===== src/rtl/alu_cmd_sequencer.sv =====
// Command front-end and register file wrapped around an external combinational ALU.
// Accepts one command per handshake, runs it through the ALU and returns the result.
module alu_cmd_sequencer #(
   parameter int WIDTH  = 8,
   parameter int REG_AW = 2
) (
   input  logic              clk,
   input  logic              rst,
   input  logic              cmd_valid_i,
   output logic              cmd_ready_o,
   input  logic              cmd_load_i,
   input  logic [2:0]        cmd_op_i,
   input  logic [REG_AW-1:0] cmd_rd_i,
   input  logic [REG_AW-1:0] cmd_ra_i,
   input  logic [REG_AW-1:0] cmd_rb_i,
   input  logic [WIDTH-1:0]  cmd_imm_i,
   output logic [WIDTH-1:0]  alu_a_o,
   output logic [WIDTH-1:0]  alu_b_o,
   output logic [2:0]        alu_sel_o,
   input  logic [WIDTH-1:0]  alu_result_i,
   output logic              res_valid_o,
   input  logic              res_ready_i,
   output logic [WIDTH-1:0]  res_data_o,
   output logic              res_zero_o,
   output logic              res_neg_o,
   output logic              busy_o
);

   localparam int NREG = 1 << REG_AW;

   typedef enum logic [1:0] {IDLE, EXEC, RESP} state_t;

   state_t              state_q, state_d;
   logic [WIDTH-1:0]    rf_q [NREG];
   logic [WIDTH-1:0]    rf_d [NREG];
   logic [WIDTH-1:0]    alu_a_q, alu_a_d;
   logic [WIDTH-1:0]    alu_b_q, alu_b_d;
   logic [2:0]          alu_sel_q, alu_sel_d;
   logic [REG_AW-1:0]   rd_q, rd_d;
   logic                load_q, load_d;
   logic [WIDTH-1:0]    imm_q, imm_d;
   logic [WIDTH-1:0]    res_data_q, res_data_d;
   logic                res_zero_q, res_zero_d;
   logic                res_neg_q, res_neg_d;
   logic                res_valid_q, res_valid_d;
   logic [WIDTH-1:0]    wdata;

   always_ff @(posedge clk or posedge rst) begin
      if (rst) begin
         state_q     <= IDLE;
         for (int i = 0; i < NREG; i++) rf_q[i] <= '0;
         alu_a_q     <= '0;
         alu_b_q     <= '0;
         alu_sel_q   <= '0;
         rd_q        <= '0;
         load_q      <= 1'b0;
         imm_q       <= '0;
         res_data_q  <= '0;
         res_zero_q  <= 1'b0;
         res_neg_q   <= 1'b0;
         res_valid_q <= 1'b0;
      end else begin
         state_q     <= state_d;
         rf_q        <= rf_d;
         alu_a_q     <= alu_a_d;
         alu_b_q     <= alu_b_d;
         alu_sel_q   <= alu_sel_d;
         rd_q        <= rd_d;
         load_q      <= load_d;
         imm_q       <= imm_d;
         res_data_q  <= res_data_d;
         res_zero_q  <= res_zero_d;
         res_neg_q   <= res_neg_d;
         res_valid_q <= res_valid_d;
      end
   end

   // Operands are sampled at accept, so a command whose rd matches ra/rb sees the old value.
   always_comb begin
      state_d     = state_q;
      rf_d        = rf_q;
      alu_a_d     = alu_a_q;
      alu_b_d     = alu_b_q;
      alu_sel_d   = alu_sel_q;
      rd_d        = rd_q;
      load_d      = load_q;
      imm_d       = imm_q;
      res_data_d  = res_data_q;
      res_zero_d  = res_zero_q;
      res_neg_d   = res_neg_q;
      res_valid_d = res_valid_q;
      wdata       = load_q ? imm_q : alu_result_i;
      case (state_q)
         IDLE: begin
            if (cmd_valid_i) begin
               alu_a_d   = rf_q[cmd_ra_i];
               alu_b_d   = rf_q[cmd_rb_i];
               alu_sel_d = cmd_op_i;
               rd_d      = cmd_rd_i;
               load_d    = cmd_load_i;
               imm_d     = cmd_imm_i;
               state_d   = EXEC;
            end
         end
         EXEC: begin
            rf_d[rd_q]  = wdata;
            res_data_d  = wdata;
            res_zero_d  = (wdata == '0);
            res_neg_d   = wdata[WIDTH-1];
            res_valid_d = 1'b1;
            state_d     = RESP;
         end
         RESP: begin
            if (res_ready_i) begin
               res_valid_d = 1'b0;
               state_d     = IDLE;
            end
         end
         default: state_d = IDLE;
      endcase
   end

   assign cmd_ready_o = (state_q == IDLE);
   assign busy_o      = (state_q != IDLE);
   assign alu_a_o     = alu_a_q;
   assign alu_b_o     = alu_b_q;
   assign alu_sel_o   = alu_sel_q;
   assign res_valid_o = res_valid_q;
   assign res_data_o  = res_data_q;
   assign res_zero_o  = res_zero_q;
   assign res_neg_o   = res_neg_q;

endmodule


===== config.mk =====
export PLATFORM = ihp-sg13g2
export DESIGN_NAME = alu_cmd_sequencer
export DESIGN_NICKNAME = d
export VERILOG_FILES = /design/src/rtl/alu_cmd_sequencer.sv
export SDC_FILE = /design/constraint.sdc
export NUM_CORES = 1
export LEC_CHECK = 0
export ABC_AREA = 1
export BUFFER_PORTS_ARGS = -buffer_cell sg13g2_buf_2
export CAP_MARGIN = 10
export CORE_ASPECT_RATIO = 0.6
export CORE_MARGIN = 25
export CORE_UTILIZATION = 40
export CTS_CLUSTER_SIZE = 5
export DETAILED_ROUTE_END_ITERATION = 12
export HOLD_SLACK_MARGIN = 0.06
export RECOVER_POWER = 100
export SYNTH_ARGS = -nofsm -noshare
export SYNTH_HDL_FRONTEND = slang
export SYNTH_SLANG_ARGS = --single-unit

===== constraint.sdc =====
create_clock -name clk -period 1.8 [get_ports clk]
set_input_delay 0 -clock clk [delete_from_list [all_inputs] [get_ports clk]]
set_output_delay 0 -clock clk [all_outputs]
set_load 0.01 [all_outputs]

==> results of run 1 <==
-- Yosys cell counts --
cell and n:
a21oi_1 62, a22oi_1 1, buf_1 7, buf_2 9, buf_8 4, dfrbpq_1 74, inv_1 45, inv_2 1
inv_4 1, mux2_1 8, nand2_1 103, nand2b_1 6, nand3_1 2, nor2_1 33, nor2_2 1, nor2b_1 1
nor3_2 4, o21ai_1 49
-- worst reg2reg max path, stage delays in order, from the launching register on --
cell and delay (ps):
dfrbpq_1 190, inv_1 50, nor2_1 300, inv_4 90, nor3_2 240, buf_1 240
buf_1 130, o21ai_1 60
-- flip-flops by register name (all words and copies together) (netlist names) --
register / count
rf_q: 32
res_valid_o: 1
alu_sel_o: 3
state_q: 2
rd_q: 2
load_q: 1
imm_q: 8
alu_a_o: 8
res_zero_o: 1
alu_b_o: 8
res_data_o: 8
-- kinds of logic (layout without fill, tap and decap cells) --
family          count (synthesis)  in the layout
compound gates                112            112
buf+inv                        67            195
flops                          74             74
mux                             8              8
simple gates                  150            150
-- path summary, 6_finish.rpt --
| check | start | endpoint | slack, ps | depth (start not counted) |
|---|---|---|---|---|
| max | state_q[0]$_DFFE_PP0P_ | rf_q[18]$_DFFE_PP0P_ | 400 | 7 |
| min | cmd_valid_i | alu_b_o[3]$_DFFE_PP0P_ | 80 | 4 |
| max reg2reg | state_q[0]$_DFFE_PP0P_ | rf_q[18]$_DFFE_PP0P_ | 400 | 7 |
| min reg2reg | imm_q[6]$_DFFE_PP0P_ | imm_q[6]$_DFFE_PP0P_ | 290 | 2 |
| max in group asynchronous | rst | alu_sel_o[2]$_DFFE_PP0P_ | 780 | 6 |
| min in group asynchronous | rst | res_data_o[0]$_DFFE_PP0P_ | 380 | 3 |
-- power breakdown --
group / switching (mW) / internal (mW)
Combinational: 0.945 / 0.577
Sequential: 0.245 / 3.24
Clock: 0.558 / 1.34
-- area by class of cell --
cell class	count	area (sq um)
multi-input cells	270	2300
flip-flops and latches	74	3630
repair buffers	125	1190
fillers	893	7220
clock inverters	6	32.7
inverters	47	261
clock buffers	17	749
-- metrics by stage --
step | power, mW | area (sq um) | utilization [%] | setup WS [ps] | hold slack, ps
finish | 6.90 | 8160 | 53.1 | 404 | 80.8
global route | 7.31 | 8160 | 53.1 | 265 | 72.1
CTS | 7.04 | 8220 | 53.5 | 528 | 68.0
detailed placement | 5.09 | 7030 | 45.7 | 554 | 180
global placement | 5.04 | 7030 | 45.7 | 565 | 177
floorplan | 4.47 | 6420 | - | 304 | 114
-- repair_timing --
action | CTS | global route
gates resized for setup | 0 | 0
endpoints found under the hold margin | 40 | 0
hold buffers | 25 | 0
setup buffers | 0 | 0
setup endpoints to repair | 0 | 0
-- per-layer routing --
metal | vias to the layer above | part of all wire, % | wire [microns] | global-route usage, %
Metal1 | 1630 | - | - | -
Metal2 | 1364 | 48 | 6490 | 12.6
Metal3 | 41 | 50 | 6680 | 11.1
Metal4 | 0 | 1.6 | 215 | 0.0844
Metal5 | - | 0 | 0 | 0
==> metrics.cfg, run 1 <==
[status]
status = finished, violations left
violations = max-fanout violations

[layout]
final_common_cell = nand2_1
area_growth_pct = 27.0
num_antenna_cells = 0
drive_above_1_share_pct = 9.46
layout.cells.most_common_list = nand2_1 (103), dfrbpq_1 (74), buf_1 (71), a21oi_1 (62), inv_1 (52)
stdcell_count = 539
fin_nets = 565

[floorplanning]
die-area_sq_mm = 0.0316
die_y_microns = 148
fp-row-count = 25
ioPinCount = 62
tapCellCount = 0
coreArea_sq_mm = 0.0154
initial_utilization_pct = 41.8
chipWidth_microns = 214

[setup_path]
cp-start-kind = flop
critical_path.slowest_cell = nor2_1
crit_top_cell = buf_1
path_delay_family = simple AND/OR/NAND/NOR gates
path_buf_inv = 4
crit_fanout = 8
worstPathRequired_ps = 1980
slowest_delay_ps = 300
arrival_ps = 1570
crit_type = flop to flop
path_cells = inv_1 > nor2_1 > inv_4 > nor3_2 > buf_1 > buf_1 > o21ai_1
end_kind = flop

[timing]
timing.fmax_ghz = 0.716
post-route-period-util_pct = 77.6
drv_fanout = 1
hold_violations = 0
fin_tns_setup_ps = 0
final_max_slew_viol_count = 0
tightestPinTransition_ps = 375
skew_ps = 16.6
rsz0062_at_grt = false
finalSetupViolations = 0
max_slew_margin_pct = 85.1
finalCriticalPeriod_ps = 1400

[synthesis]
synth_comb_area_leader = simple AND/OR/NAND/NOR gates
ys.warnings.count = 1
syn_nets = 441
ys_seq_elements = 74
ys_seq_area_share_pct = 56.4
syn_inst = 411
avgSynthCellArea_sq_um = 15.6
synth.distinct_cells = 18
yosys-top-cells-area = dfrbpq_1 (56%), nand2_1 (12%), a21oi_1 (8.8%)
yosys.area_share.simple_pct = 17.8
netlist.area_leader.share_pct = 56.4
synth_top_area_cell = dfrbpq_1
syn_area_sq_mm = 0.00642
synth-compound-area-share_pct = 15.8
synth_xor_area_share_pct = 0
synthMuxAreaShare_pct = 2.26

[global_routing]
grt_first_pass_wirelength_microns = 21100
grtUsageTotal_pct = 5.92
grt_max_degree = 17
antenna_found_initial = 0
grt-ovfl-total = 0
grt_pass1_vias = 3283

[power_and_ir_drop]
vdd_ir_drop_max_uv = 6840
p_leak_nw = 501
powerDensity_mw_per_mm2 = 846

[clock_network]
cts_max_path_buffers = 2
cts_buffers = 17
insertion_delay_ps = 300
cts_tree = built
h-tree-depth = 4
clk_pin_slew_worst_paths_ps = 30
cts_root_buf = buf_8
cts_num_sinks = 74

[place]
dp_cells = 491
port_buffers = 61
gp_congestion = 0.523
hpwlAfterDp_microns = 10500

[route]
avgRoutedWirePerCell_microns = 24.8
via_count = 3035
drtPass1Iterations = 4
drtIter0Drc = 166
post-route-drc-count = 0
totalWireLength_microns = 13400
drtAntennaViolNets = 0
viasPerCell = 5.63

[run]
drv_cap = 0

[worst_hold_path]
hold_path_class = input port to flop

No activity file was read; power rests on OpenSTA's default activity.
==> inputs of run 2 (changes only) <==
==> constraint.sdc (replaced) <==
create_clock -name clk -period 1.29 [get_ports clk]
set_input_delay 0 -clock clk [delete_from_list [all_inputs] [get_ports clk]]
set_output_delay 0 -clock clk [all_outputs]
set_load 0.01 [all_outputs]
==> run 2 against run 1 <==
Compared with the run above: the run still ends with max-fanout violations unresolved; largest cell class unchanged; fmax rose by 23%; final cell count rose by 0.37%; critical path type unchanged; final area grew 0.29%; hold slack worse by 12 ps; clock skew is 1.2 ps higher.
==> metrics.cfg, run 2 (same netlist as run 1, synthesis figures left out) <==
[clock_network]
cts_num_sinks = 74
clk_pin_slew_worst_paths_ps = 30
cts_setup_buffers = 0
cts_tree = built
insertion_delay_ps = 300
cts_buffers = 17
cts_root_buf = buf_8
cts_max_path_buffers = 2
h-tree-depth = 4

[place]
gp_congestion = 0.531
dpl_cell_area_sq_mm = 0.00709
hpwlAfterDp_microns = 10900
port_buffers = 61
dp_cells = 494

[route]
viasPerCell = 5.62
totalWireLength_microns = 13700
drtIter0Drc = 144
via_count = 3040
drtPass1Iterations = 4
avgRoutedWirePerCell_microns = 25.4
post-route-drc-count = 0
drtAntennaViolNets = 0

[floorplanning]
fp-row-count = 25
tapCellCount = 0
initial_utilization_pct = 41.8
chipWidth_microns = 214
coreArea_sq_mm = 0.0154
die_y_microns = 148
ioPinCount = 62
die-area_sq_mm = 0.0316

[setup_path]
timing.rr.start = state_q[0]$_DFFE_PP0P_
crit_type = flop to flop
timing.rr.end = rf_q[12]$_DFFE_PP0P_
endpoint = rf_q[12]$_DFFE_PP0P_
r2r_cells = 7
arrival_ps = 1300
rrSetupSlack_ps = 150
crit_fanout = 8
worstPathRequired_ps = 1450
cp-start-kind = flop
end_kind = flop
setup.worst_path.start = state_q[0]$_DFFE_PP0P_

[timing]
max_slew_margin_pct = 88.5
fin_tns_setup_ps = 0
tightestPinTransition_ps = 288
drv_fanout = 1
finalSetupViolations = 0
hold_slack_ps = 68.8
timing.fmax_ghz = 0.880
hold_violations = 0
final_max_slew_viol_count = 0
rsz0062_at_grt = false
finalCriticalPeriod_ps = 1140
post-route-period-util_pct = 88.1
skew_ps = 17.8

[layout]
fin_nets = 567
largest_reg_flops = 32
stdcell_count = 541
num_antenna_cells = 0
regMostFlops = rf_q
final_common_cell = nand2_1
design_area_sq_mm = 0.00818
area_growth_pct = 27.4
layout.cells.most_common_list = nand2_1 (103), dfrbpq_1 (74), buf_1 (69), a21oi_1 (62), inv_1 (52)
drive_above_1_share_pct = 10.2

[global_routing]
grtUsageTotal_pct = 6.13
grt_first_pass_wirelength_microns = 21900
antenna_found_initial = 0
grt_max_degree = 17
grt_pass1_vias = 3265
grt-ovfl-total = 0

[status]
violations = max-fanout violations
status = finished, violations left

[power_and_ir_drop]
powerDensity_mw_per_mm2 = 1180
power_mw = 9.68
p_leak_nw = 507
vdd_ir_drop_max_uv = 12800

[worst_hold_path]
hold_path_class = input port to flop
min_path_cells = 4

[run]
drv_cap = 0

[run 2: worst min-delay path by stage]
stage | from | slack [ps] | endpoint
6_report | alu_result_i[5] | 70 | rf_q[5]$_DFFE_PP0P_
5_1_grt | alu_result_i[5] | 70 | rf_q[29]$_DFFE_PP0P_
4_1_cts | alu_result_i[5] | 70 | rf_q[5]$_DFFE_PP0P_
3_5_place_dp | cmd_imm_i[0] | 180 | imm_q[0]$_DFFE_PP0P_
3_3_place_gp | cmd_imm_i[0] | 180 | imm_q[0]$_DFFE_PP0P_
2_1_floorplan | cmd_imm_i[0] | 110 | imm_q[0]$_DFFE_PP0P_
[run 2: repair_timing]
action | CTS | global route
endpoints found under the setup margin | 0 | 1
resized for setup | 0 | 1
hold buffers | 24 | 0
hold endpoints to repair | 37 | 0
[run 2: per-stage QoR]
stage,utilization (%),worst slack [ps]
5_1_grt,53.2,23.6
2_1_floorplan,-,381
3_3_place_gp,46.1,269
6_report,53.2,153
3_5_place_dp,46.1,177
4_1_cts,53.7,169
[run 2: routing by layer]
layer	GRT usage (%)	routed length [microns]
Metal2	13.8	6930
Metal3	11.0	6690
Metal4	0	119
Metal5	0	0
[run 2: where the power goes]
group	switching [mW]	internal [mW]
combinational	1.35	0.827
sequential	0.348	4.52
clock	0.774	1.87
total	2.47	7.22
[run 2: worst max-delay path: stages, from the launching register on]
cell	delay, ps
dfrbpq_1	200
inv_1	60
nor2_2	110
inv_4	60
nor3_1	220
buf_2	210
nand2_1	80
o21ai_1	60
[run 2: cell type report]
class	count	area (sq um)
fill	865	7190
clock buffer	17	749
multi-input combinational	270	2290
timing repair buffer	127	1220
clock inverter	6	32.7
inverter	47	261
sequential	74	3630
==> inputs of run 3 (changes only) <==
--- a/config.mk
+++ b/config.mk
@@ -6,13 +6,13 @@
 export NUM_CORES = 1
 export LEC_CHECK = 0
 export ABC_AREA = 1
-export BUFFER_PORTS_ARGS = -buffer_cell sg13g2_buf_2
 export CAP_MARGIN = 10
 export CORE_ASPECT_RATIO = 0.6
 export CORE_MARGIN = 25
 export CORE_UTILIZATION = 40
 export CTS_CLUSTER_SIZE = 5
 export DETAILED_ROUTE_END_ITERATION = 12
+export DONT_BUFFER_PORTS = 1
 export HOLD_SLACK_MARGIN = 0.06
 export RECOVER_POWER = 100
 export SYNTH_ARGS = -nofsm -noshare
==> constraint.sdc (replaced) <==
create_clock -name clk -period 1.2 [get_ports clk]
set_input_delay 0 -clock clk [delete_from_list [all_inputs] [get_ports clk]]
set_output_delay 0 -clock clk [all_outputs]
set_load 0.01 [all_outputs]
==> run 3 against run 2 <==
Compared with the run above: the run still ends with max-fanout violations unresolved; die area unchanged; final area down 4.0%; global-route usage down 0.11 points; critical endpoint is now alu_b_o[6]$_DFFE_PP0P_.
==> metrics.cfg, run 3 (same netlist as run 1, synthesis figures left out) <==
[status]
status = finished, violations left
violations = max-fanout violations

[place]
port_buffers = 0
hpwlAfterDp_microns = 10200
gp_congestion = 0.523

[layout]
final_common_cell = nand2_1
drive_above_1_share_pct = 6.35
regArea_sq_mm = 0.00363
fill_cells = 865
largest_reg_flops = 32
layout.cells.most_common_list = nand2_1 (102), dfrbpq_1 (74), a21oi_1 (62), inv_1 (51), o21ai_1 (49)
regMostFlops = rf_q
area_growth_pct = 22.3
multi_input_area_sq_mm = 0.00232
fin_nets = 514
num_antenna_cells = 0

[setup_path]
crit_fanout = 6
rrSetupSlack_ps = 120
setup.worst_path.start = state_q[1]$_DFFE_PP0P_
end_kind = flop
endpoint = alu_b_o[6]$_DFFE_PP0P_
arrival_ps = 1260
r2r_cells = 6
timing.rr.start = state_q[1]$_DFFE_PP0P_
timing.rr.end = alu_b_o[6]$_DFFE_PP0P_
cp-start-kind = flop
worstPathRequired_ps = 1380
crit_type = flop to flop

[route]
viasPerCell = 6.01
post-route-drc-count = 0
drtIter0Drc = 137
totalWireLength_microns = 13800
drtPass1Iterations = 4
avgRoutedWirePerCell_microns = 28.3
drtAntennaViolNets = 0
via_count = 2934

[power_and_ir_drop]
power_mw = 10.3
vdd_ir_drop_max_uv = 19100
p_leak_nw = 527
powerDensity_mw_per_mm2 = 1310

[clock_network]
cts_max_path_buffers = 2
h-tree-depth = 4
cts_root_buf = buf_8
cts_tree = built
cts_buffers = 17
insertion_delay_ps = 300
clk_pin_slew_worst_paths_ps = 30
cts_num_sinks = 74

[floorplanning]
ioPinCount = 62
coreArea_sq_mm = 0.0154
fp-row-count = 25
tapCellCount = 0
die_y_microns = 148
die-area_sq_mm = 0.0316
initial_utilization_pct = 41.8
chipWidth_microns = 214

[global_routing]
grtUsageTotal_pct = 6.02
antenna_found_initial = 0
grt_pass1_vias = 3029
grt_max_degree = 17
grt_first_pass_wirelength_microns = 21200
grt-ovfl-total = 0

[worst_hold_path]
min-delay-start = cmd_ra_i[1]
hold_path_class = input port to flop

[timing]
post-route-period-util_pct = 90.0
finalSetupViolations = 0
fin_tns_setup_ps = 0
final_max_slew_viol_count = 0
tightestPinTransition_ps = 297
drv_fanout = 1
timing.fmax_ghz = 0.926
skew_ps = 14.6
rsz0062_at_grt = false
max_slew_margin_pct = 88.1
hold_violations = 0
finalCriticalPeriod_ps = 1080

[run]
drv_cap = 0

run 3: changes by cell type in the layout (fill, tap and decap cells not counted), moves of 2 or more:
| cell | delta |
|---|---|
| buf_2 | -30 |
| dlygate4sd3_1 | +8 |
| buf_1 | -33 |
| nor3_2 | +2 |
| nor3_1 | -2 |
run 3: area by class of cell:
cell class | count | share of cell area (%)
timing repair buffer | 74 | 11.1
multi-input combinational | 270 | 29.5
clock buffer | 17 | 9.54
clock inverter | 6 | 0.416
inverter | 47 | 3.35
sequential | 74 | 46.2
run 3: power breakdown:
| part | internal (mW) | switching, mW | total (mW) |
|---|---|---|---|
| clock network | 2.01 | 0.834 | 2.84 |
| logic | 0.780 | 1.21 | 1.99 |
| registers | 4.86 | 0.556 | 5.42 |
run 3: per-stage QoR:
step	util (%)	instance area [sq um]	hold WS, ps	std cells	worst slack (ps)
after global placement	42.3	6500	117	429	176
after detailed placement	42.3	6500	122	429	165
final	51.1	7850	105	488	120
after floorplan	-	6420	114	411	291
after global routing	51.1	7850	115	488	5.45
after CTS	50.9	7830	92.7	485	36.0
run 3: worst min path at each step:
stage | endpoint | slack [ps] | cells after the start
2_1_floorplan | imm_q[0]$_DFFE_PP0P_ | 110 | 2
5_1_grt | alu_a_o[2]$_DFFE_PP0P_ | 110 | 6
4_1_cts | alu_a_o[2]$_DFFE_PP0P_ | 90 | 6
6_report | alu_a_o[2]$_DFFE_PP0P_ | 110 | 6
3_3_place_gp | rd_q[1]$_DFFE_PP0P_ | 120 | 2
3_5_place_dp | imm_q[1]$_DFFE_PP0P_ | 120 | 2
run 3: repair_timing:
item,in CTS,in global routing
setup buffers,0,0
endpoints found under the hold margin,78,0
setup endpoints to repair,0,2
hold buffers,33,0
resized for setup,0,7
run 3: layer usage:
metal	wire length, microns	GRT usage (%)
Metal5	98	0
Metal4	334	0
Metal3	7030	11.1
Metal2	6320	13.1
run 3: critical path, stage by stage, from the launching register on:
cell and delay [ps]:
dfrbpq_1 220, nor2_2 80, nand2_2 70, inv_1 120, nand2_1 70, dlygate4sd3_1 380
nand2_1 30
